File: config.mk
export PLATFORM = asap7
export DESIGN_NAME = fetch_unit_flat
export DESIGN_NICKNAME = d
export VERILOG_FILES = /design/src/rtl/fetch_pkg.sv /design/src/rtl/fetch_if.sv /design/src/rtl/fetch_fifo.sv /design/src/rtl/fetch_unit.sv /design/src/flat_wrapper.sv
export SDC_FILE = /design/constraint.sdc
export NUM_CORES = 1
export LEC_CHECK = 0
export BUFFER_PORTS_ARGS = -buffer_cell BUFx2_ASAP7_75t_R
export CAP_MARGIN = 20
export CELL_PAD_IN_SITES_DETAIL_PLACEMENT = 0
export CELL_PAD_IN_SITES_GLOBAL_PLACEMENT = 1
export CORE_UTILIZATION = 42
export CORNER = TC
export DETAILED_ROUTE_END_ITERATION = 7
export GPL_TIMING_DRIVEN = 0
export PLACE_DENSITY = 0.77
export SYNTH_ARGS = -nofsm -noshare
export SYNTH_HDL_FRONTEND = slang
export SYNTH_SLANG_ARGS = --single-unit
File: constraint.sdc
# times in ps, capacitances in fF
create_clock -name clk -period 310 [get_ports clk]
set_input_delay 15.5 -clock clk [delete_from_list [all_inputs] [get_ports clk]]
set_output_delay 15.5 -clock clk [all_outputs]
set_load 0.5 [all_outputs]
File: src/rtl/fetch_pkg.sv
// fetch_pkg: shared types and constants for the instruction-fetch stage.
package fetch_pkg;
    localparam int XLEN = 32;
    localparam int FETCH_DEPTH = 2;
    localparam int CREDIT_W = $clog2(FETCH_DEPTH + 1);
    localparam logic [XLEN-1:0] NOP_INSTR = 32'h0000_0013;
    typedef struct packed {
        logic [XLEN-1:0] instr;
        logic [XLEN-1:0] pc;
    } fetch_entry_t;
endpackage

File: src/rtl/fetch_if.sv
// fetch_if: instruction-memory request/response channel between fetch and memory.
interface fetch_if
    import fetch_pkg::*;
#(
    parameter int DW = XLEN
) ();
    logic          ImemReqValid;
    logic          ImemReqReady;
    logic [DW-1:0] ImemReqAddr;
    logic          ImemRspValid;
    logic [DW-1:0] ImemRspData;
    modport master (output ImemReqValid, ImemReqAddr, input ImemReqReady, ImemRspValid, ImemRspData);
    modport slave (input ImemReqValid, ImemReqAddr, output ImemReqReady, ImemRspValid, ImemRspData);
endinterface

File: src/rtl/fetch_fifo.sv
// fetch_fifo: small synchronous prefetch FIFO of {instr, pc}; clear wins over push/pop.
module fetch_fifo
    import fetch_pkg::*;
#(
    parameter int DEPTH = FETCH_DEPTH,
    parameter int CW = $clog2(DEPTH + 1)
) (
    input  logic         clk,
    input  logic         rst,
    input  logic         i_push,
    input  fetch_entry_t i_data,
    input  logic         i_pop,
    input  logic         i_clear,
    output logic         o_full,
    output logic         o_empty,
    output logic [CW-1:0] o_count,
    output fetch_entry_t o_head
);
    localparam int AW = DEPTH > 1 ? $clog2(DEPTH) : 1;
    fetch_entry_t  r_mem [DEPTH];
    logic [AW-1:0] r_rd, r_wr;
    logic [CW-1:0] r_count;
    logic          w_push, w_pop;
    function automatic logic [AW-1:0] bump(input logic [AW-1:0] p);
        return (p == AW'(DEPTH - 1)) ? '0 : p + 1'b1;
    endfunction
    assign o_full  = r_count == CW'(DEPTH);
    assign o_empty = r_count == '0;
    assign o_count = r_count;
    assign o_head  = r_mem[r_rd];
    assign w_push  = i_push && !o_full;
    assign w_pop   = i_pop && !o_empty;
    always_ff @(posedge clk)
        if (w_push && !i_clear) r_mem[r_wr] <= i_data;
    always_ff @(posedge clk) begin
        if (rst || i_clear) begin
            r_rd    <= '0;
            r_wr    <= '0;
            r_count <= '0;
        end else begin
            if (w_push) r_wr <= bump(r_wr);
            if (w_pop) r_rd <= bump(r_rd);
            r_count <= r_count + CW'(w_push) - CW'(w_pop);
        end
    end
endmodule

File: src/rtl/fetch_unit.sv
// fetch_unit: RV32I fetch stage with credit-limited prefetch, redirect squash and IF/ID register.
module fetch_unit
    import fetch_pkg::*;
#(
    parameter int DATA_WIDTH = XLEN,
    parameter logic [DATA_WIDTH-1:0] RESET_PC = '0,
    parameter int FIFO_DEPTH = FETCH_DEPTH
) (
    input  logic                  clk,
    input  logic                  rst,
    fetch_if.master               imem,
    input  logic                  PCSrcE,
    input  logic [DATA_WIDTH-1:0] PCTargetE,
    input  logic                  StallD,
    input  logic                  FlushD,
    output logic [DATA_WIDTH-1:0] instrD,
    output logic [DATA_WIDTH-1:0] PCD,
    output logic [DATA_WIDTH-1:0] PCPlus4D,
    output logic                  InstrValidD
);
    localparam int CW = $clog2(FIFO_DEPTH + 1);
    logic [DATA_WIDTH-1:0] r_pcf, r_exp_pc, r_instr, r_pcd, r_pcp4;
    logic                  r_valid;
    logic [CW-1:0]         r_o, r_d, w_count;
    logic [CW:0]           w_used;
    logic                  w_full, w_empty, w_req, w_acc, w_rsp, w_stale, w_push, w_pop, w_bubble;
    fetch_entry_t          w_head, w_entry;
    assign w_used   = {1'b0, r_o} + {1'b0, w_count};
    assign w_req    = !rst && !PCSrcE && (w_used < (CW + 1)'(FIFO_DEPTH));
    assign w_acc    = w_req && imem.ImemReqReady;
    assign w_rsp    = imem.ImemRspValid;
    assign w_stale  = r_d != '0;
    assign w_push   = w_rsp && !w_stale && !PCSrcE;
    assign w_bubble = PCSrcE || FlushD;
    assign w_pop    = !w_bubble && !StallD && !w_empty;
    assign w_entry  = '{instr: imem.ImemRspData, pc: r_exp_pc};
    assign imem.ImemReqValid = w_req;
    assign imem.ImemReqAddr  = r_pcf;
    assign instrD      = r_instr;
    assign PCD         = r_pcd;
    assign PCPlus4D    = r_pcp4;
    assign InstrValidD = r_valid;
    fetch_fifo #(.DEPTH(FIFO_DEPTH), .CW(CW)) u_fifo (
        .clk(clk), .rst(rst), .i_push(w_push), .i_data(w_entry), .i_pop(w_pop),
        .i_clear(PCSrcE), .o_full(w_full), .o_empty(w_empty), .o_count(w_count), .o_head(w_head)
    );
    // A redirect turns every in-flight response stale, including one arriving this cycle.
    always_ff @(posedge clk) begin
        if (rst) begin
            r_pcf    <= RESET_PC;
            r_exp_pc <= RESET_PC;
            r_o      <= '0;
            r_d      <= '0;
            r_instr  <= NOP_INSTR;
            r_pcd    <= '0;
            r_pcp4   <= '0;
            r_valid  <= 1'b0;
        end else begin
            r_o      <= r_o + CW'(w_acc) - CW'(w_rsp);
            r_d      <= PCSrcE ? r_o - CW'(w_rsp) : r_d - CW'(w_rsp && w_stale);
            r_pcf    <= PCSrcE ? PCTargetE : w_acc ? r_pcf + DATA_WIDTH'(4) : r_pcf;
            r_exp_pc <= PCSrcE ? PCTargetE : w_push ? r_exp_pc + DATA_WIDTH'(4) : r_exp_pc;
            if (w_bubble || (!StallD && w_empty)) begin
                r_instr <= NOP_INSTR;
                r_valid <= 1'b0;
            end else if (w_pop) begin
                r_instr <= w_head.instr;
                r_pcd   <= w_head.pc;
                r_pcp4  <= w_head.pc + DATA_WIDTH'(4);
                r_valid <= 1'b1;
            end
        end
    end
    always_ff @(posedge clk)
        if (!rst) assert (!(w_push && w_full));
endmodule

File: src/flat_wrapper.sv
// flat-port wrapper written by rule: the top's interface ports become plain ports
module fetch_unit_flat import fetch_pkg::*;
#(
    parameter int DATA_WIDTH = XLEN,
    parameter logic [DATA_WIDTH-1:0] RESET_PC = '0,
    parameter int FIFO_DEPTH = FETCH_DEPTH
)
  (clk, rst, PCSrcE, PCTargetE, StallD, FlushD, instrD, PCD, PCPlus4D, InstrValidD, imem_ImemReqValid, imem_ImemReqAddr, imem_ImemReqReady, imem_ImemRspValid, imem_ImemRspData);
  fetch_if #(.DW(32)) imem_i ();
  input  logic clk;
  input  logic rst;
  input  logic PCSrcE;
  input  logic [DATA_WIDTH-1:0] PCTargetE;
  input  logic StallD;
  input  logic FlushD;
  output logic [DATA_WIDTH-1:0] instrD;
  output logic [DATA_WIDTH-1:0] PCD;
  output logic [DATA_WIDTH-1:0] PCPlus4D;
  output logic InstrValidD;
  output wire logic [$bits(imem_i.ImemReqValid)-1:0] imem_ImemReqValid;
  output wire logic [$bits(imem_i.ImemReqAddr)-1:0] imem_ImemReqAddr;
  input wire logic [$bits(imem_i.ImemReqReady)-1:0] imem_ImemReqReady;
  input wire logic [$bits(imem_i.ImemRspValid)-1:0] imem_ImemRspValid;
  input wire logic [$bits(imem_i.ImemRspData)-1:0] imem_ImemRspData;
  assign imem_ImemReqValid = imem_i.ImemReqValid;
  assign imem_ImemReqAddr = imem_i.ImemReqAddr;
  assign imem_i.ImemReqReady = imem_ImemReqReady;
  assign imem_i.ImemRspValid = imem_ImemRspValid;
  assign imem_i.ImemRspData = imem_ImemRspData;
  fetch_unit #(.DATA_WIDTH(DATA_WIDTH), .RESET_PC(RESET_PC), .FIFO_DEPTH(FIFO_DEPTH)) u_core (.clk(clk), .rst(rst), .imem(imem_i), .PCSrcE(PCSrcE), .PCTargetE(PCTargetE), .StallD(StallD), .FlushD(FlushD), .instrD(instrD), .PCD(PCD), .PCPlus4D(PCPlus4D), .InstrValidD(InstrValidD));
endmodule
File: asap7_excerpts/config.mk
# Excerpt of asap7/config.mk
# The design's config.mk overrides what is set with ?=.
export DONT_USE_CELLS          = *x1p*_ASAP7* *xp*_ASAP7*
export DONT_USE_CELLS          += SDF* ICG*
export IO_PLACER_H             ?= M4
export IO_PLACER_V             ?= M5
export MIN_ROUTING_LAYER       ?= M2
export MIN_CLK_ROUTING_LAYER   ?= M4
export MAX_ROUTING_LAYER       ?= M7
File: asap7_excerpts/tech.lef
# Excerpt of asap7/lef/asap7_tech_1x_201209.lef
LAYER M2
  TYPE ROUTING ;
  DIRECTION HORIZONTAL ;
  WIDTH 0.018 ;
  PITCH 0.045 0.036 ;
END M2
LAYER M3
  TYPE ROUTING ;
  DIRECTION VERTICAL ;
  PITCH 0.036 ;
  WIDTH 0.018 ;
END M3
LAYER M4
  TYPE ROUTING ;
  DIRECTION HORIZONTAL ;
  PITCH 0.048 ;
  WIDTH 0.024 ;
END M4
LAYER M5
  TYPE ROUTING ;
  DIRECTION VERTICAL ;
  PITCH 0.048 ;
  WIDTH 0.024 ;
END M5
LAYER M6
  TYPE ROUTING ;
  DIRECTION HORIZONTAL ;
  PITCH 0.064 ;
  WIDTH 0.032 ;
END M6
LAYER M7
  TYPE ROUTING ;
  DIRECTION VERTICAL ;
  PITCH 0.064 ;
  WIDTH 0.032 ;
  TYPE ROUTING ;
  DIRECTION VERTICAL ;
END M7
# Excerpt of asap7/lef/asap7sc7p5t_28_R_1x_220121a.lef
SITE asap7sc7p5t
  CLASS CORE ;
  SIZE 0.054 BY 0.270 ;
END asap7sc7p5t
File: asap7_excerpts/setRC.tcl
# Excerpt of asap7/setRC.tcl
# kohm/um and fF/um, for estimates until the routed wires are extracted.
set_layer_rc -layer M2 -resistance 4.62311E-02 -capacitance 1.84542E-01
set_layer_rc -layer M3 -resistance 3.63251E-02 -capacitance 1.53955E-01
set_layer_rc -layer M4 -resistance 2.03083E-02 -capacitance 1.89434E-01
set_layer_rc -layer M5 -resistance 1.93005E-02 -capacitance 1.71593E-01
set_layer_rc -layer M6 -resistance 1.18619E-02 -capacitance 1.76146E-01
set_layer_rc -layer M7 -resistance 1.25311E-02 -capacitance 1.47030E-01
set_wire_rc -signal -resistance 3.23151E-02 -capacitance 1.73323E-01
set_wire_rc -clock -resistance 5.13971E-02 -capacitance 1.44549E-01
File: asap7_excerpts/cells.lib
/* Excerpt of the cell library that the flow read, with its values unchanged. It holds, for a
   selection of cell families, the type with the most total area after synthesis of run 1. Some
   cells of the worst setup path after layout of run 1 are included. Some of that path's arcs have
   their delay table, with only the index points near the path's slews and loads. Where several
   tables fit an arc's edges, the slowest sets its delay; tables that set no delay on this path are
   left out. The other tables are samples, cut to their first index points. Units and nominal
   conditions, the same in each file, are given once. Other cells, attributes and tables are
   omitted. */
/* asap7/lib/NLDM/asap7sc7p5t_AO_RVT_TT_nldm_211120.lib.gz */
library (asap7sc7p5t_AO_RVT_TT_nldm_211120) {
  delay_model : table_lookup;
  capacitive_load_unit (1,ff);
  leakage_power_unit : "1pW";
  time_unit : "1ps";
  voltage_unit : "1V";
  input_threshold_pct_fall : 50;
  input_threshold_pct_rise : 50;
  nom_temperature : 25;
  nom_voltage : 0.7;
  output_threshold_pct_fall : 50;
  output_threshold_pct_rise : 50;
  slew_lower_threshold_pct_fall : 10;
  slew_lower_threshold_pct_rise : 10;
  slew_upper_threshold_pct_fall : 90;
  slew_upper_threshold_pct_rise : 90;
  operating_conditions (PVT_0P7V_25C) {
    process : 1;
    temperature : 25;
    voltage : 0.7;
  }
  lu_table_template (delay_template_7x7_x1) {
    variable_1 : input_net_transition;
    variable_2 : total_output_net_capacitance;
  }
  power_lut_template (power_template_7x7_x1) {
    variable_1 : input_transition_time;
    variable_2 : total_output_net_capacitance;
  }
  cell (AO21x1_ASAP7_75t_R) {
    area : 0.08748;
    leakage_power () {
      value : 121.333;
    }
    pin (Y) {
      direction : output;
      function : "(A1 * A2) + (B)";
      internal_power () {
        related_pin : "B";
        when : "(!A1 * !A2)";
        rise_power (power_template_7x7_x1) {
          index_1 ("5, 10, 20");
          index_2 ("0.72, 1.44, 2.88");
          values ( \
            "0.101072, 0.105126, 0.108445", \
            "0.096912, 0.100737, 0.104178", \
            "0.092836, 0.0960597, 0.100402" \
          );
        }
      }
    }
    pin (A1) {
      direction : input;
      capacitance : 0.556025;
    }
    pin (A2) {
      direction : input;
      capacitance : 0.57002;
    }
    pin (B) {
      direction : input;
      capacitance : 0.570737;
    }
  }
  cell (AOI21x1_ASAP7_75t_R) {
    area : 0.11664;
    pin (Y) {
      direction : output;
      function : "(!A1 * !B) + (!A2 * !B)";
      timing () {
        related_pin : "A1";
        timing_sense : negative_unate;
        timing_type : combinational;
        cell_fall (delay_template_7x7_x1) {
          index_1 ("10, 20");
          index_2 ("1.44, 2.88");
          values ( \
            "11.6793, 15.8575", \
            "14.8763, 19.2206" \
          );
        }
      }
    }
    pin (A1) {
      direction : input;
      capacitance : 1.11252;
    }
    pin (A2) {
      direction : input;
      capacitance : 0.963289;
    }
    pin (B) {
      direction : input;
      capacitance : 1.13437;
    }
  }
}
/* asap7/lib/NLDM/asap7sc7p5t_INVBUF_RVT_TT_nldm_220122.lib.gz */
library (asap7sc7p5t_INVBUF_RVT_TT_nldm_211120) {
  lu_table_template (delay_template_7x7_x1) {
    variable_1 : input_net_transition;
    variable_2 : total_output_net_capacitance;
  }
  cell (BUFx4_ASAP7_75t_R) {
    area : 0.10206;
    pin (Y) {
      direction : output;
      function : "A";
      timing () {
        related_pin : "A";
        timing_sense : positive_unate;
        timing_type : combinational;
        cell_rise (delay_template_7x7_x1) {
          index_1 ("5, 10, 20");
          index_2 ("2.88, 5.76");
          values ( \
            "23.7587, 27.5835", \
            "25.4088, 29.4016", \
            "28.9771, 32.7854" \
          );
        }
      }
    }
    pin (A) {
      direction : input;
      capacitance : 0.538751;
    }
  }
  cell (BUFx6f_ASAP7_75t_R) {
    area : 0.1458;
    pin (Y) {
      direction : output;
      function : "A";
      timing () {
        related_pin : "A";
        timing_sense : positive_unate;
        timing_type : combinational;
        cell_rise (delay_template_7x7_x1) {
          index_1 ("20, 40, 80, 160");
          index_2 ("2.88, 5.76, 11.52");
          values ( \
            "19.7255, 22.1322, 26.3731", \
            "24.7103, 27.1907, 31.4782", \
            "31.5073, 34.1041, 38.4662", \
            "40.4254, 43.3018, 47.886" \
          );
        }
      }
    }
    pin (A) {
      direction : input;
      capacitance : 1.20287;
    }
  }
}
/* asap7/lib/NLDM/asap7sc7p5t_OA_RVT_TT_nldm_211120.lib.gz */
library (asap7sc7p5t_OA_RVT_TT_nldm_211120) {
  lu_table_template (delay_template_7x7_x1) {
    variable_1 : input_net_transition;
    variable_2 : total_output_net_capacitance;
  }
  cell (OA211x2_ASAP7_75t_R) {
    area : 0.11664;
    leakage_power () {
      value : 158.446;
    }
    pin (Y) {
      direction : output;
      function : "(A1 * B * C) + (A2 * B * C)";
      timing () {
        related_pin : "B";
        timing_sense : positive_unate;
        timing_type : combinational;
        when : "(A1 * A2 * C)";
        cell_fall (delay_template_7x7_x1) {
          index_1 ("5, 10, 20, 40");
          index_2 ("1.44, 2.88");
          values ( \
            "35.09, 39.0991", \
            "36.8354, 40.8781", \
            "40.1358, 44.159", \
            "47.7278, 51.6978" \
          );
        }
      }
    }
    pin (A1) {
      direction : input;
      capacitance : 0.488092;
    }
    pin (A2) {
      direction : input;
      capacitance : 0.516908;
    }
    pin (B) {
      direction : input;
      capacitance : 0.393812;
    }
    pin (C) {
      direction : input;
      capacitance : 0.404454;
    }
  }
}
/* asap7/lib/NLDM/asap7sc7p5t_SEQ_RVT_TT_nldm_220123.lib */
library (asap7sc7p5t_SEQ_RVT_TT_nldm_220123) {
  lu_table_template (delay_template_7x7) {
    variable_1 : input_net_transition;
    variable_2 : total_output_net_capacitance;
  }
  power_lut_template (passive_power_template_7x1) {
    variable_1 : input_transition_time;
  }
  cell (DFFHQNx1_ASAP7_75t_R) {
    area : 0.2916;
    leakage_power () {
      value : 229.737;
    }
    pin (QN) {
      direction : output;
      function : "IQN";
    }
    pin (CLK) {
      direction : input;
      capacitance : 0.474736;
      internal_power () {
        when : "(!D * !QN)";
        fall_power (passive_power_template_7x1) {
          index_1 ("5, 10, 20");
          values ( \
            "0.573837, 0.570405, 0.564506" \
          );
        }
      }
    }
    pin (D) {
      direction : input;
      capacitance : 0.558822;
    }
    ff (IQN,IQNN) {
      clocked_on : "CLK";
      next_state : "!D";
    }
  }
  cell (DFFHQNx2_ASAP7_75t_R) {
    area : 0.30618;
    pin (QN) {
      direction : output;
      function : "IQN";
      timing () {
        related_pin : "CLK";
        timing_sense : non_unate;
        timing_type : rising_edge;
        cell_rise (delay_template_7x7) {
          index_1 ("5, 10, 20");
          index_2 ("2.88, 5.76, 11.52, 23.04");
          values ( \
            "59.7977, 68.7304, 83.0843, 107.644", \
            "61.5686, 70.4949, 84.8516, 109.411", \
            "64.8046, 73.7333, 88.09, 112.649" \
          );
        }
      }
    }
    pin (CLK) {
      direction : input;
      capacitance : 0.474859;
    }
    pin (D) {
      direction : input;
      capacitance : 0.559029;
    }
    ff (IQN,IQNN) {
      clocked_on : "CLK";
      next_state : "!D";
    }
  }
}
/* asap7/lib/NLDM/asap7sc7p5t_SIMPLE_RVT_TT_nldm_211120.lib.gz */
library (asap7sc7p5t_SIMPLE_RVT_TT_nldm_211120) {
  lu_table_template (delay_template_7x7_x1) {
    variable_1 : input_net_transition;
    variable_2 : total_output_net_capacitance;
  }
  cell (AND2x2_ASAP7_75t_R) {
    area : 0.08748;
    leakage_power () {
      value : 149.786;
    }
    pin (Y) {
      direction : output;
      function : "(A * B)";
    }
    pin (A) {
      direction : input;
      capacitance : 0.483326;
    }
    pin (B) {
      direction : input;
      capacitance : 0.526322;
    }
  }
  cell (OR3x2_ASAP7_75t_R) {
    area : 0.10206;
    pin (Y) {
      direction : output;
      function : "(A) + (B) + (C)";
      timing () {
        related_pin : "C";
        timing_sense : positive_unate;
        timing_type : combinational;
        cell_fall (delay_template_7x7_x1) {
          index_1 ("20, 40");
          index_2 ("5.76, 11.52, 23.04");
          values ( \
            "48.9779, 60.0371, 79.8043", \
            "52.843, 63.8436, 83.6166" \
          );
        }
      }
    }
    pin (A) {
      direction : input;
      capacitance : 0.59146;
    }
    pin (B) {
      direction : input;
      capacitance : 0.551112;
    }
    pin (C) {
      direction : input;
      capacitance : 0.58047;
    }
  }
  cell (OR4x1_ASAP7_75t_R) {
    area : 0.10206;
    pin (Y) {
      direction : output;
      function : "(A) + (B) + (C) + (D)";
      timing () {
        related_pin : "D";
        timing_sense : positive_unate;
        timing_type : combinational;
        cell_fall (delay_template_7x7_x1) {
          index_1 ("5, 10, 20");
          index_2 ("2.88, 5.76");
          values ( \
            "47.3437, 58.3922", \
            "48.3407, 59.393", \
            "50.2253, 61.2706" \
          );
        }
      }
    }
    pin (A) {
      direction : input;
      capacitance : 0.596175;
    }
    pin (B) {
      direction : input;
      capacitance : 0.551855;
    }
    pin (C) {
      direction : input;
      capacitance : 0.547777;
    }
    pin (D) {
      direction : input;
      capacitance : 0.567232;
    }
  }
}
## Yosys cells after proc, flatten, opt, wreduce, memory -nomap -nowiden

Memory sizes are Yosys's and may differ from the RTL's. A register that Yosys moved wholly into a read port is not among the register bits.
Index checks and enable logic that the tools add are counted.

| word-level totals | value |
|---|---|
| register bits after elaboration | 169 |
| memory bits (writable) | 128 |
| input bits | 71 |
| output and inout bits | 130 |
| word-level logic and storage cells | 66 |
| memories | 1 |

| operators by class | value |
|---|---|
| add/sub/neg operators | 12 |
| magnitude comparators | 1 |
| eq/ne operators | 1 |
| muxes and demuxes | 11 |
| bitwise logic cells | 1 |
| reduce and logical (&&, ||, !) cells | 28 |

Memory list:

| name | words | bits a word | rd ports | clocked after Yosys merged registers in | wr ports | line | text |
|---|---|---|---|---|---|---|---|
| u_core.u_fifo.r_mem | 2 | 64 | 1 | 1 | 1 | fetch_fifo.sv:20 | `fetch_entry_t r_mem [DEPTH];` |

Operators with widths:

| cell | number |
|---|---|
| 32-bit two-way mux | 4 |
| 32-bit by 3-bit adder with 32-bit output, second input constant | 3 |
| 1-bit logical AND | 12 |
| 2-bit by 1-bit subtractor with 2-bit output | 4 |
| 1-bit zero test | 7 |
| 1-bit two-way mux | 6 |
| 2-bit nonzero test | 3 |
| 2-bit by 1-bit adder with 2-bit output | 2 |
| 2-bit by 2-bit adder with 3-bit output | 1 |
| 1-bit logical OR | 3 |
| 3-bit by 2-bit < comparator with 1-bit output, second input constant | 1 |
| 1-bit adder, second input constant | 2 |
| 2-bit equality test, second input constant | 1 |
| 2-bit zero test | 1 |
| 2-bit two-way mux | 1 |
| 2-bit AND reduction | 1 |
| 2-bit OR reduction | 1 |
| 1-bit inverter | 1 |

## Depth between registers and ports, before layout

Gate-level depths: netlist of run 1.

| logic depth | value |
|---|---|
| depth after elaboration | 8 |
| depth in mapped cells | 9 |
| mapped depth without buffers | 6 |

## By module

Synthesis of run 1 repeated with hierarchy kept, for this count alone.

| second synthesis, totals | value |
|---|---|
| cell total of the unflattened synthesis | 1,706 |
| area, all modules | 215.740 µm² |

By module, submodules not included:

| module | instances | cells each | area each (µm²) | sequential area each (µm²) |
|---|---|---|---|---|
| fetch_unit | 1 | 1,038 | 127.794 | 46.948 |
| fetch_fifo | 1 | 668 | 87.947 | 38.783 |

## Least setup slack after synthesis of run 1

No wires, ideal clock.

| path | value |
|---|---|
| kind | register to register |
| start | register (tool-made name) |
| end | register u_core.r_pcp4[26], in the netlist u_core.PCPlus4D[26] |
| setup time | 6.8 ps |
| arrival | 327.4 ps |
| required time | 303.2 ps |
| slack | -24.2 ps |
| stages on the path, launching flop included | 8 |
| buffers on the path | 1 |
| period minus slack after synthesis | 334.2 ps |
| cells stage by stage | DFFHQNx1 -> BUFx6f -> AND2x4 -> AO21x1 -> OR4x2 -> OR3x2 -> OR5x1 -> OA211x2 |

RTL lines:

| item | line | text |
|---|---|---|
| to (signal assigned) | fetch_unit.sv:69 | `r_pcp4 <= w_head.pc + DATA_WIDTH'(4);` |
| to (decl) | fetch_unit.sv:22 | `logic [DATA_WIDTH-1:0] r_pcf, r_exp_pc, r_instr, r_pcd, r_pcp4;` |

## Cells and area after synthesis of run 1, for the excerpt's cell types

Instances and area:

| cell | number | total area (µm²) |
|---|---|---|
| DFFHQNx1 | 294 | 85.730 |
| AO21x1 | 136 | 11.897 |
| AND2x2 | 131 | 11.460 |
| OA211x2 | 95 | 11.081 |
| AOI21x1 | 85 | 9.914 |
| OR4x1 | 37 | 3.776 |
| BUFx6f | 2 | 0.292 |
| OR3x2 | 1 | 0.102 |
| other types (33) | 830 | 73.439 |
| total | 1,611 | 207.692 |

## Slew, load and delay along the final worst setup path of run 1

Loads are pin plus wire capacitance. Wire resistance can move a delay away from a plain table lookup.

| launch | value |
|---|---|
| kind | register to register |
| clock arrival at the launching flip-flop | 87.4 ps |

Arcs:

| cell | arc | edges | input wire delay (ps) | input transition (ps) | output load (fF) | arc delay (ps) |
|---|---|---|---|---|---|---|
| DFFHQNx2 | CLK -> QN | rise -> rise | 0.0 | 16.2 | 6.48 | 73.7 |
| BUFx6f | A -> Y | rise -> rise | 1.7 | 46.3 | 8.16 | 29.6 |
| BUFx4 | A -> Y | rise -> rise | 1.2 | 18.3 | 5.39 | 31.4 |
| AOI21x1 | A1 -> Y | rise -> fall | 1.0 | 19.7 | 1.44 | 14.8 |
| OR4x1 | D -> Y | fall -> fall | 0.1 | 17.6 | 3.19 | 50.6 |
| OR3x2 | C -> Y | fall -> fall | 0.9 | 32.4 | 5.82 | 50.9 |
| OR5x1 | E -> Y | fall -> fall | 1.1 | 30.8 | 0.54 | 49.0 |
| OA211x2 | B -> Y | fall -> fall | 0.0 | 14.5 | 0.62 | 36.0 |

| at the end point | value |
|---|---|
| arrival | 429.4 ps |
| required time | 389.1 ps |
| slack | -40.2 ps |

==> impl_summary.txt, run 1 <==
----------------------------------------------------
[Synthesis]
  Synthesized-area fraction occupied by ao, oa, aoi and oai cells ... roughly a quarter
  Basic-gate share of the synthesized area counting and, or, nand and nor cells ... 23.14%
  Fraction of the mapped netlist area in adder cells ... 0%
  Number of instances in the synthesized netlist ... ~1600
  Post-synthesis share of cell area spent on xor and xnor gates ... ~3.5%
  Sequential area share after synthesis ... about two fifths
  Combined area of all synthesized cells ... about 210 um^2
  Post-synthesis cell type count ... 41
  Async S/R FF share, synth ... 0%
  Syn nets ... between 1500 and 2000
  Dominant combinational cell family by area after synthesis ... compound AO/OA/AOI/OAI gates
  FF+latch count, synth ... around 290
  Yosys Warn Count ... 1
  Mapped Avg Cell Area ... around 0.13 um^2
  Most common flop cell mapped by yosys ... DFFHQNx1_ASAP7_75t_R

[Clocking]
  Skew-Pair Late Insertion Delay ... 89 ps
  Root buffer cell ... BUFx8_ASAP7_75t_R
  Total number of H-tree levels ... 1
  # clock sinks ... between 200 and 300
  Clk pin slew, worst setup/hold paths ... between 20 and 25 ps
  Clock Path Buffers ... 3
  Number of buffers created by CTS ... 18
  CTS tree ... done

[Power]
  Leakage power ... 258.1 nW
  Power density relative to cell area ... ~12000 nW/um^2
  VDD IR-drop max ... approximately 5700 uV
  Final Power ... approximately 3.1 mW

[Global route]
  GRT M2 Usage ... a little over a quarter
  M4 usage ... under 10%
  Layer with the highest usage ... M2
  First-pass GRT wire length ... about 8000 um
  Congestion Overflow GR ... 0
  M3 GRT Util ... between 20% and 30%
  Maximum number of pins on one net before global-route repair ... 24
  Total Routing Usage GR ... a little over a tenth
  Vias in the first global route ... around 15000

[Layout]
  Number of antenna diodes ... 0
  Synth-to-layout area growth ... 26.50%
  Post-route insts no fill ... ~2300
  Final Core Density ... approximately 53%
  Layout net count ... roughly 2200
  Fillcell total ... around 2600
  Share of final-layout standard cells stronger than drive strength 1 ... roughly 50%

[STA]
  Setup WS post-layout ... -40.22 ps
  Worst Tran Pin Value ... approximately 79 ps
  Remaining max-slew budget at the tightest pin ... around 75%
  Shortest period the worst path allows ... 350.2 ps
  Final setup viols ... 22
  Fraction of the cycle the final worst path needs ... 113.0%
  Count of endpoints failing hold in the final timing report ... 0
  Unrepaired setup endpoints after global routing ... true
  Worst hold slack after final layout ... 2.084 ps
  Final-report max-slew violation count ... 0
  Maximum clock skew at final layout ... around 8.3 ps
  F_max ... about 2.9 GHz

[Setup path]
  Worst Reg-to-Reg Cells ... 7
  Start-to-end type of the worst setup path ... reg2reg
  Kind of end point of the critical path ... flip-flop
  Highest fanout seen on the critical path ... 7
  Worst reg-to-reg setup slack ... -40 ps
  Endpoint arrival time on the critical path ... 429 ps
  Startpoint kind of the worst setup timing path ... flip-flop
  Reg-to-reg critical path endpoint ... u_core.PCPlus4D[26]$_SDFFE_PP0P_
  Endpoint required time on the critical path ... about 390 ps

[Drt]
  Wire per inst ... 2.311 um
  Total length of routed M4 wires ... approximately 460 um
  Detail Route Antenna Nets ... 0
  Post-detailed-route via-to-cell ratio ... just over 7
  Remaining routing DRC violations ... 0
  M2 Routed Length ... around 2200 um
  Routed wire length ... approximately 5400 um
  1st-iter DRT viols ... ~330
  First drt pass iteration count ... 4
  Count of vias placed by the detailed router ... approximately 16000
  M3 layer wire length in the routed design ... between 2000 and 3000 um

[Hold path]
  Worst Hold Launch ... PCTargetE[23]
  Hold Path Cell Cnt ... 6
  Worst hold path type ... in2reg
  Hold Path End ... u_core.imem.ImemReqAddr[23]$_SDFFE_PP0P_

[Status]
  Failing checks ... negative setup slack
  Status ... finished, violations left

[Floorplanning]
  Starting utilization of the core area ... a little over two fifths
  Core outline area ... ~500 um^2
  Die X ... between 20 and 25 um
  Placement Rows ... between 80 and 90
  Count of boundary I/O pins ... between 200 and 250
  Vertical die dimension ... 24.24 um
  Total Die Area ... slightly below 600 um^2

[Run]
  Total of max-cap violations ... 0

[Place]
  Post-placement setup slack ... -48.26 ps
  Port bufs ... just under 200
  Total half-perimeter wirelength after legalization and detailed placement ... ~3900 um
  Number of placed instances with taps included ... a little under 2000
  Placer congestion estimate ... ~0.57

----------------------------------------------------
## layer usage
metal  share of wire [%]  vias to the layer above
M3                    47                      922
M7                     0                        -
M5                   2.3                        0
M1                     -                     6468
M2                    42                     8970
M4                   8.6                      130
M6                     0                        0
## placed cells by master (no fill, tap or decap), types with 3 or more instances in the layout
cell type             count
NAND2x1_ASAP7_75t_R     119
BUFx3_ASAP7_75t_R        86
OR2x2_ASAP7_75t_R        33
OR5x1_ASAP7_75t_R         6
NOR2x1_ASAP7_75t_R      107
NAND2x2_ASAP7_75t_R       3
OAI22x1_ASAP7_75t_R       4
OA21x2_ASAP7_75t_R       79
INVx1_ASAP7_75t_R       151
DFFHQNx2_ASAP7_75t_R      5
AO32x1_ASAP7_75t_R       24
BUFx4f_ASAP7_75t_R       11
AND2x2_ASAP7_75t_R      129
DFFHQNx1_ASAP7_75t_R    289
AND5x2_ASAP7_75t_R        3
OA211x2_ASAP7_75t_R      95
AOI21x1_ASAP7_75t_R      85
XOR2x2_ASAP7_75t_R        6
OAI21x1_ASAP7_75t_R      33
BUFx12f_ASAP7_75t_R       8
AOI211x1_ASAP7_75t_R      8
AO21x1_ASAP7_75t_R      129
BUFx6f_ASAP7_75t_R       17
AO21x2_ASAP7_75t_R        8
AND4x1_ASAP7_75t_R        8
INVx5_ASAP7_75t_R         3
NOR3x1_ASAP7_75t_R        3
XNOR2x2_ASAP7_75t_R      39
BUFx8_ASAP7_75t_R         3
OR3x1_ASAP7_75t_R        44
AND2x4_ASAP7_75t_R        3
AND3x1_ASAP7_75t_R       22
BUFx2_ASAP7_75t_R       512
BUFx16f_ASAP7_75t_R      16
OR4x1_ASAP7_75t_R        37
## power breakdown
| group | internal (mW) | switching (mW) |
|---|---|---|
| clock | 0.481 | 0.411 |
| combinational | 0.409 | 0.299 |
| sequential | 1.39 | 0.156 |
## flip-flops by register name, summed over array words and instances (netlist names), 2 cells and up, named ones only
name	count
u_core.r_d	2
u_core.r_o	2
u_core.u_fifo.o_count	2
u_core.PCPlus4D	32
u_core.imem.ImemReqAddr	31
u_core.u_fifo.r_mem	128
u_core.PCD	30
u_core.instrD	32
u_core.r_exp_pc	31
## synth_stat cells, types with 2 or more instances
library cell            n  area, um^2
OA31x2_ASAP7_75t_R      2      0.4374
BUFx6f_ASAP7_75t_R      2      0.2916
BUFx3_ASAP7_75t_R       6      0.5249
AOI21x1_ASAP7_75t_R    85       9.914
OAI22x1_ASAP7_75t_R     4      0.5832
XNOR2x2_ASAP7_75t_R    39       6.255
OR3x1_ASAP7_75t_R      44       3.849
DFFHQNx1_ASAP7_75t_R  294       85.73
BUFx2_ASAP7_75t_R     109       7.946
AO32x1_ASAP7_75t_R     24       2.799
AND3x1_ASAP7_75t_R     23       2.012
AND5x1_ASAP7_75t_R      3      0.3499
NAND2x1_ASAP7_75t_R   121       10.59
XOR2x2_ASAP7_75t_R      6      0.9623
OAI21x1_ASAP7_75t_R    33       3.849
NOR2x1_ASAP7_75t_R    109       9.535
OR2x2_ASAP7_75t_R      33       2.887
AND2x2_ASAP7_75t_R    131       11.46
NOR3x1_ASAP7_75t_R      5      0.8019
OR4x1_ASAP7_75t_R      37       3.776
INVx1_ASAP7_75t_R     151       6.605
AOI211x1_ASAP7_75t_R    8       1.400
AO22x1_ASAP7_75t_R      2      0.2624
AND4x1_ASAP7_75t_R      8      0.8165
OR5x1_ASAP7_75t_R       6      0.6998
OA211x2_ASAP7_75t_R    95       11.08
OA21x2_ASAP7_75t_R     79       8.063
AO21x1_ASAP7_75t_R    136       11.90
BUFx4f_ASAP7_75t_R      2      0.2333
NAND3x1_ASAP7_75t_R     3      0.4811
## worst max-delay path by stage
| stage | startpoint | end | slack (ps) | cells after the start |
|---|---|---|---|---|
| floorplan | flip-flop | u_core.PCPlus4D[27]$_SDFFE_PP0P_ | -18 | 7 |
| global placement | flip-flop | u_core.PCPlus4D[26]$_SDFFE_PP0P_ | -48 | 7 |
| detailed placement | u_core.r_d[0]$_SDFF_PP0_ | u_core.u_fifo.r_mem[0][4]$_DFFE_PP_ | -48 | 8 |
| finish | flip-flop | u_core.PCPlus4D[26]$_SDFFE_PP0P_ | -40 | 7 |
| CTS | flip-flop | u_core.PCPlus4D[26]$_SDFFE_PP0P_ | -37 | 7 |
| global route | flip-flop | u_core.PCPlus4D[26]$_SDFFE_PP0P_ | -45 | 6 |
## metrics by stage
step                      area, um^2  TNS, ps
after global routing           262.7   -665.6
after detailed placement       227.2    -5587
after global placement         227.2    -5318
after CTS                      256.3   -475.9
after floorplan                208.0   -130.2
final                          262.7   -473.7
## cell type report
class | count | area (um^2) | share of cell area [%]
multi-input cells | 1046 | 107.5 | 40.92
flip-flops and latches | 294 | 85.80 | 32.66
well taps | 164 | 4.782 | 1.820
clock buffers | 26 | 6.984 | 2.658
repair buffers | 513 | 39.03 | 14.86
inverters | 152 | 6.663 | 2.536
plain buffers | 117 | 11.33 | 4.312
clock inverters | 4 | 0.6269 | 0.2386
## repair_timing
item / 4_1_cts / 5_1_grt
setup endpoints to repair: 225 / 149
hold endpoints to repair: 136 / 6
setup buffers: 36 / 41
cloned: 1 / 2
resized for setup: 47 / 57
hold buffers: 230 / 5
pin swaps: 19 / 43
## kinds of logic (layout without fill, tap and decap cells)
logic type / after synthesis / count (layout)
AO/OA/AOI/OAI: 473 / 473
buffers and inverters: 271 / 812
AND/OR/NAND/NOR: 528 / 528
flip-flops: 294 / 294
XOR/XNOR: 45 / 45
## critical path: stages (launching register included)
cell	delay, ps
DFFHQNx2_ASAP7_75t_R	74
BUFx6f_ASAP7_75t_R	30
BUFx4_ASAP7_75t_R	31
AOI21x1_ASAP7_75t_R	15
OR4x1_ASAP7_75t_R	51
OR3x2_ASAP7_75t_R	51
OR5x1_ASAP7_75t_R	49
OA211x2_ASAP7_75t_R	36
Note: power is estimated with default switching activity, not from simulation.
==> run 2: changes to the inputs <==
CORE_MARGIN = 0.5   (was unset)
==> impl_summary.txt, run 2 (synthesis gave the netlist of run 1 again) <==
----------------------------------------------------
[Status]
  Status ... finished, violations left
  Failing checks ... negative setup slack

[Drt]
  Count of vias placed by the detailed router ... 16190 (-1.8%)
  Routed wire length ... 5248 um (-2.0%)
  Wire per inst ... 2.304 um (-0.33%)
  Detail Route Antenna Nets ... 0 (unchanged)
  First drt pass iteration count ... 4 (unchanged)
  Post-detailed-route via-to-cell ratio ... 7.106 (-0.20%)
  Remaining routing DRC violations ... 0 (unchanged)
  1st-iter DRT viols ... 298 (-9.4%)

[Setup path]
  Reg-to-reg critical path endpoint ... u_core.PCPlus4D[26]$_SDFFE_PP0P_
  Startpoint kind of the worst setup timing path ... flip-flop
  Highest fanout seen on the critical path ... 6 (-1)
  Kind of end point of the critical path ... flip-flop
  Start-to-end type of the worst setup path ... reg2reg
  Endpoint required time on the critical path ... 388 ps (about the same)
  Endpoint arrival time on the critical path ... 427 ps (-3 ps)
  Cell Chain, Critical Path ... BUFx6f -> BUFx12f -> OR3x1 -> OA21x2 -> OR4x1 -> OR3x2 -> OR5x1 -> OA211x2
  Standard cell with the maximum stage delay on the critical path ... DFFHQNx2_ASAP7_75t_R
  Worst Reg-to-Reg Cells ... 8 (+1)
  Worst reg-to-reg setup slack ... -39 ps (about the same)
  Max incr delay on CP ... 75 ps (+2 ps)

[Global route]
  Layer with the highest usage ... M2
  Congestion Overflow GR ... 0 (unchanged)
  Vias in the first global route ... 14490 (-0.58%)
  M3 GRT Util ... 23.21% (+2.2 points)
  GRT M2 Usage ... 29.45% (+2.9 points)
  M4 usage ... 1.829% (-0.31 points)
  First-pass GRT wire length ... 7879 um (-1.5%)
  Maximum number of pins on one net before global-route repair ... 25 (+4.2%)
  Total Routing Usage GR ... 11.52% (+0.93 points)

[STA]
  Count of endpoints failing hold in the final timing report ... 0 (unchanged)
  Final-report max-slew violation count ... 0 (unchanged)
  Fraction of the cycle the final worst path needs ... 112.5% (-0.43 points)
  Remaining max-slew budget at the tightest pin ... 74.16% (-1.1 points)
  Shortest period the worst path allows ... 348.9 ps (-1.319 ps)
  Worst Tran Pin Value ... 82.68 ps (+3.408 ps)
  Maximum clock skew at final layout ... 9.497 ps (+1.190 ps)
  Setup WS post-layout ... -38.90 ps (+1.319 ps)
  Final setup viols ... 57 (+160%)
  Unrepaired setup endpoints after global routing ... true
  Worst hold slack after final layout ... 2.466 ps (+0.3820 ps)
  F_max ... 2.866 GHz (+0.38%)

[Hold path]
  Hold Path Cell Cnt ... 5 (-1)
  Hold Path End ... u_core.u_fifo.r_mem[0][33]$_DFFE_PP_
  Worst hold path type ... in2reg
  Worst Hold Launch ... imem_ImemRspData[1]

[Layout]
  Most used cells in the layout excluding fill and tap cells ... BUFx2_ASAP7_75t_R (482), DFFHQNx1_ASAP7_75t_R (289), INVx1_ASAP7_75t_R (150)
  Share of final-layout standard cells stronger than drive strength 1 ... 48.72% (-1.2 points)
  Most common library cell in the layout ignoring fill and taps ... BUFx2_ASAP7_75t_R
  Most flop-heavy register ... u_core.u_fifo.r_mem
  Number of flip-flops under the largest register name ... 128 (unchanged)
  Post-route cell area ... 258.2 um^2 (-1.7%)
  Register area ... 85.80 um^2 (unchanged)
  Synth-to-layout area growth ... 24.30%
  Area of the multi-input gates ... 107.1 um^2 (-0.38%)
  Fillcell total ... 2597 (+0.15%)
  Number of antenna diodes ... 0 (unchanged)
  Layout net count ... 2175 (-1.7%)
  Final Core Density ... 52.54% (-0.93 points)

[Place]
  Placer congestion estimate ... 0.5645 (-1.6%)
  Cell Area, Placed ... 227.2 um^2 (unchanged)
  Post-placement setup slack ... -48.72 ps (-0.4645 ps)
  Total half-perimeter wirelength after legalization and detailed placement ... 3867 um (-1.3%)
  Port bufs ... 198 (unchanged)

[Floorplanning]
  Starting utilization of the core area ... 42.27% (unchanged)
  Count of boundary I/O pins ... 201 (unchanged)
  Placement Rows ... 82 (unchanged)
  Vertical die dimension ... 23.24 um (-4.1%)
  Total Die Area ... 540.0 um^2 (-8.1%)
  Die X ... 23.24 um (-4.1%)
  Core outline area ... 491.4 um^2 (unchanged)

[Clocking]
  Clk pin slew, worst setup/hold paths ... 18 ps (-3 ps)
  Skew-Pair Late Insertion Delay ... 88 ps (-2 ps)
  Clock Path Buffers ... 3 (unchanged)
  Root buffer cell ... BUFx8_ASAP7_75t_R
  CTS tree ... done
  Total number of H-tree levels ... 1 (unchanged)
  Number of buffers created by CTS ... 17 (-1)
  # clock sinks ... 294 (unchanged)

[Power]
  VDD IR-drop max ... 5933 uV (+4.4%)
  Power density relative to cell area ... 12140 nW/um^2 (+1.3%)
  Leakage power ... 250.0 nW (-3.1%)

[Run]
  Total of max-cap violations ... 0 (unchanged)

----------------------------------------------------
run 2: changes by cell type in the layout (fill, tap and decap cells not counted), sizes merged:
cell	before	now
BUF	656	619
CKINVDC	1	0
run 2: power by group:
group          total [mW]  switching (mW)  internal, mW
logic               0.702           0.298         0.404
clock network       0.885           0.400         0.485
registers            1.55           0.155          1.39
run 2: critical path: cells and delay by family, from the launching register on:
family,cells,cell delay (ps)
and+or+nand+nor,4,156
DFF,1,75
AOI/OAI and AO/OA,2,56
buffers and inverters,2,50
run 2: stage by stage:
stage | setup TNS (ps) | cells | total power, mW
detailed placement | -5701 | 1973 | 2.198
finish | -1019 | 2278 | 3.133
global placement | -5268 | 1973 | 2.190
CTS | -857.6 | 2250 | 3.122
global route | -1450 | 2278 | 3.211
floorplan | -130.2 | 1611 | 2.089
run 2: timing repair:
item / CTS / global route
setup buffers: 42 / 28
gates cloned: 0 / 0
setup endpoints to repair: 227 / 140
endpoints found under the hold margin: 133 / 2
pin swaps: 25 / 23
hold buffers: 206 / 2
gates resized for setup: 52 / 24
run 2: metal layers:
layer / vias to the layer above / wire, um
M7: - / 0
M1: 6391 / -
M4: 118 / 374
M2: 8854 / 2300
M6: 0 / 0
M5: 0 / 86
M3: 824 / 2487
run 2: final cells by class:
class,count,area share [%]
inverters,152,2.587
well taps,164,1.852
multi-input cells,1046,41.49
flip-flops and latches,294,33.24
plain buffers,117,4.027
clock buffers,26,2.739
repair buffers,476,13.97
clock inverters,3,0.1017
run 2: how the worst max path moves through the flow:
stage	start	endpoint	slack, ps	depth (start not counted)
after floorplan	flip-flop	u_core.PCPlus4D[27]$_SDFFE_PP0P_	-18	7
after global placement	flip-flop	u_core.PCPlus4D[26]$_SDFFE_PP0P_	-48	7
after detailed placement	flip-flop	u_core.PCPlus4D[26]$_SDFFE_PP0P_	-49	7
after CTS	flip-flop	u_core.PCPlus4D[26]$_SDFFE_PP0P_	-38	8
after global routing	flip-flop	u_core.PCPlus4D[19]$_SDFFE_PP0P_	-45	9
final	flip-flop	u_core.PCPlus4D[26]$_SDFFE_PP0P_	-39	8
==> run 3: changes to the inputs <==
CORE_UTILIZATION = 47   (was 42)
PLACE_DENSITY = 0.82   (was 0.77)
clock period = 325 ps   (was 310 ps; I/O delays follow)
==> impl_summary.txt, run 3 (synthesis gave the netlist of run 1 again) <==
----------------------------------------------------
[Drt]
  M2 Routed Length ... 2116 um (-8.0%)
  M3 layer wire length in the routed design ... 2470 um (-0.68%)
  Total length of routed M4 wires ... 470 um (+26%)
  Count of vias placed by the detailed router ... 16540 (+2.2%)
  First drt pass iteration count ... 4 (unchanged)
  1st-iter DRT viols ... 337 (+13%)
  Wire per inst ... 2.213 um (-4.0%)
  Highest Signal Layer ... M5
  Routed wire length ... 5180 um (-1.3%)
  Post-detailed-route via-to-cell ratio ... 7.064 (-0.59%)
  Remaining routing DRC violations ... 0 (unchanged)
  Detail Route Antenna Nets ... 0 (unchanged)

[Layout]
  Most flop-heavy register ... u_core.u_fifo.r_mem
  Most common library cell in the layout ignoring fill and taps ... BUFx2_ASAP7_75t_R
  Share of final-layout standard cells stronger than drive strength 1 ... 50.53% (+1.8 points)
  Most used cells in the layout excluding fill and tap cells ... BUFx2_ASAP7_75t_R (557), DFFHQNx1_ASAP7_75t_R (290), INVx1_ASAP7_75t_R (150)
  Synth-to-layout area growth ... 26.23%
  Post-route cell area ... 262.2 um^2 (+1.6%)
  Number of antenna diodes ... 0 (unchanged)
  Number of flip-flops under the largest register name ... 128 (unchanged)
  Layout net count ... 2235 (+2.8%)

[Status]
  Status ... finished, violations left
  Failing checks ... negative setup slack

[STA]
  Remaining max-slew budget at the tightest pin ... 74.83% (+0.67 points)
  Count of endpoints failing hold in the final timing report ... 0 (unchanged)
  Total negative slack for setup checks ... -257.9 ps (+760.9 ps)
  F_max ... 2.823 GHz (-1.5%)
  Final-report max-slew violation count ... 0 (unchanged)
  Shortest period the worst path allows ... 354.3 ps (+5.365 ps)
  Setup WS post-layout ... -29.26 ps (+9.635 ps)
  Worst Tran Pin Value ... 80.53 ps (-2.151 ps)
  Fraction of the cycle the final worst path needs ... 109.0% (-3.5 points)
  Worst hold slack after final layout ... 5.008 ps (+2.542 ps)
  Final setup viols ... 17 (-70%)
  Maximum clock skew at final layout ... 6.757 ps (-2.740 ps)
  Unrepaired setup endpoints after global routing ... true

[Power]
  Switching share of power ... 26.88% (-0.37 points)
  VDD IR-drop max ... 5442 uV (-8.3%)
  Proportion of power drawn by the clock network ... 28.8% (+0.5 points)
  Psw ... 0.8145 mW (-4.6%)
  Power density relative to cell area ... 11560 nW/um^2 (-4.8%)
  Leakage power ... 252.2 nW (+0.90%)
  Internal ... 2.215 mW (-2.8%)
  Sequential group share of total power ... 48.7% (-0.6 points)
  Combinational power share ... 22.5% (about the same)

[Setup path]
  Highest fanout seen on the critical path ... 7 (+1)
  Endpoint required time on the critical path ... 415 ps (+27 ps)
  Worst Reg-to-Reg Cells ... 7 (-1)
  Crit path buf inv count ... 1 (-1)
  Startpoint kind of the worst setup timing path ... flip-flop
  Largest delay contributor family on the critical path ... simple AND/OR/NAND/NOR gates
  Standard cell with the maximum stage delay on the critical path ... DFFHQNx2_ASAP7_75t_R
  Cell Chain, Critical Path ... BUFx6f -> OR3x1 -> OA21x2 -> OR4x2 -> OR3x2 -> OR5x1 -> OA211x2
  Endpoint arrival time on the critical path ... 444 ps (+17 ps)
  Kind of end point of the critical path ... flip-flop
  Max incr delay on CP ... 80 ps (+5 ps)
  Start-to-end type of the worst setup path ... reg2reg
  Number of cells on the critical path ... 7 (-1)

[Global route]
  Congestion Overflow GR ... 0 (unchanged)
  First-pass GRT wire length ... 7884 um (about the same)
  Maximum number of pins on one net before global-route repair ... 12 (-52%)
  Vias in the first global route ... 14890 (+2.8%)
  Total Routing Usage GR ... 12.76% (+1.2 points)

[Floorplanning]
  Die X ... 22.02 um (-5.2%)
  Vertical die dimension ... 22.02 um (-5.2%)
  Total Die Area ... 484.9 um^2 (-10%)
  Core outline area ... 435.6 um^2 (-11%)
  Count of boundary I/O pins ... 201 (unchanged)
  Starting utilization of the core area ... 47.68% (+5.4 points)
  Placement Rows ... 77 (-6.1%)

[Clocking]
  Clk pin slew, worst setup/hold paths ... 16 ps (-2 ps)
  # clock sinks ... 294 (unchanged)
  CTS tree ... done
  Clock Path Buffers ... 3 (unchanged)
  Skew-Pair Late Insertion Delay ... 100 ps (+12 ps)
  Total number of H-tree levels ... 2 (+1)
  Number of buffers created by CTS ... 37 (+20)
  Root buffer cell ... BUFx4_ASAP7_75t_R

[Place]
  Post-placement setup slack ... -36.88 ps (+11.85 ps)
  Port bufs ... 198 (unchanged)
  Total half-perimeter wirelength after legalization and detailed placement ... 3709 um (-4.1%)
  Cell Area, Placed ... 226.8 um^2 (-0.18%)
  Placer congestion estimate ... 0.5623 (-0.39%)

[Hold path]
  Worst hold path type ... in2reg
  Hold Path Cell Cnt ... 6 (+1)

[Run]
  Total of max-cap violations ... 0 (unchanged)

----------------------------------------------------
run 3: changes by cell type in the layout (fill, tap and decap cells not counted), sizes merged:
| cell | previous run | this run |
|---|---|---|
| INV | 155 | 153 |
| BUF | 619 | 694 |
run 3: timing repair:
action / CTS / global route
gates resized for setup: 50 / 33
endpoints found under the hold margin: 142 / 2
cloned: 3 / 2
pin swaps: 18 / 22
hold buffers: 263 / 2
setup endpoints to repair: 164 / 111
setup buffers: 27 / 19
run 3: cell type report:
class / instances / area [um^2]
Clock inverter: 1 / 0.07290
Multi-Input combinational cell: 1046 / 107.2
Buffer: 119 / 10.50
Sequential cell: 294 / 85.79
Inverter: 152 / 6.692
Clock buffer: 61 / 8.719
Tap cell: 154 / 4.491
Fill cell: 2325 / 173.4
Timing Repair Buffer: 514 / 38.70
run 3: metal layers:
metal / vias up / global-route usage, %
M7: - / 0
M1: 6525 / -
M5: 0 / 2.452
M6: 0 / 0
M3: 998 / 25.45
M4: 139 / 2.209
M2: 8875 / 32.12
run 3: worst register-to-register path: stages (launching register included):
cell and delay [ps]:
DFFHQNx2_ASAP7_75t_R 80, BUFx6f_ASAP7_75t_R 34, OR3x1_ASAP7_75t_R 30, OA21x2_ASAP7_75t_R 20, OR4x2_ASAP7_75t_R 52, OR3x2_ASAP7_75t_R 48
OR5x1_ASAP7_75t_R 45, OA211x2_ASAP7_75t_R 36
run 3: path summary, 6_finish.rpt:
path | from | to | slack (ps)
setup / recovery | flip-flop | u_core.PCPlus4D[26]$_SDFFE_PP0P_ | -29
hold / removal | PCTargetE[21] | u_core.r_exp_pc[21]$_SDFFE_PP0P_ | 5
setup reg to reg | flip-flop | u_core.PCPlus4D[26]$_SDFFE_PP0P_ | -29
hold reg to reg | u_core.u_fifo.r_mem[0][31]$_DFFE_PP_ | u_core.u_fifo.r_mem[0][31]$_DFFE_PP_ | 53
run 3: power by group through the flow:
stage | sequential [mW] | combinational [mW] | clock, mW
2_1_floorplan | 1.49 | 0.505 | 0
3_3_place_gp | 1.51 | 0.578 | 0
3_5_place_dp | 1.51 | 0.584 | 0
4_1_cts | 1.48 | 0.664 | 0.877
5_1_grt | 1.49 | 0.712 | 0.914
6_report | 1.48 | 0.680 | 0.873
run 3: through the flow:
step	utilization, %	std cells	total power, mW
after global routing	60.19	2341	3.113
after global placement	52.07	1963	2.085
after detailed placement	52.07	1963	2.093
after CTS	59.49	2318	3.017
final	60.19	2341	3.030
after floorplan	-	1611	1.993
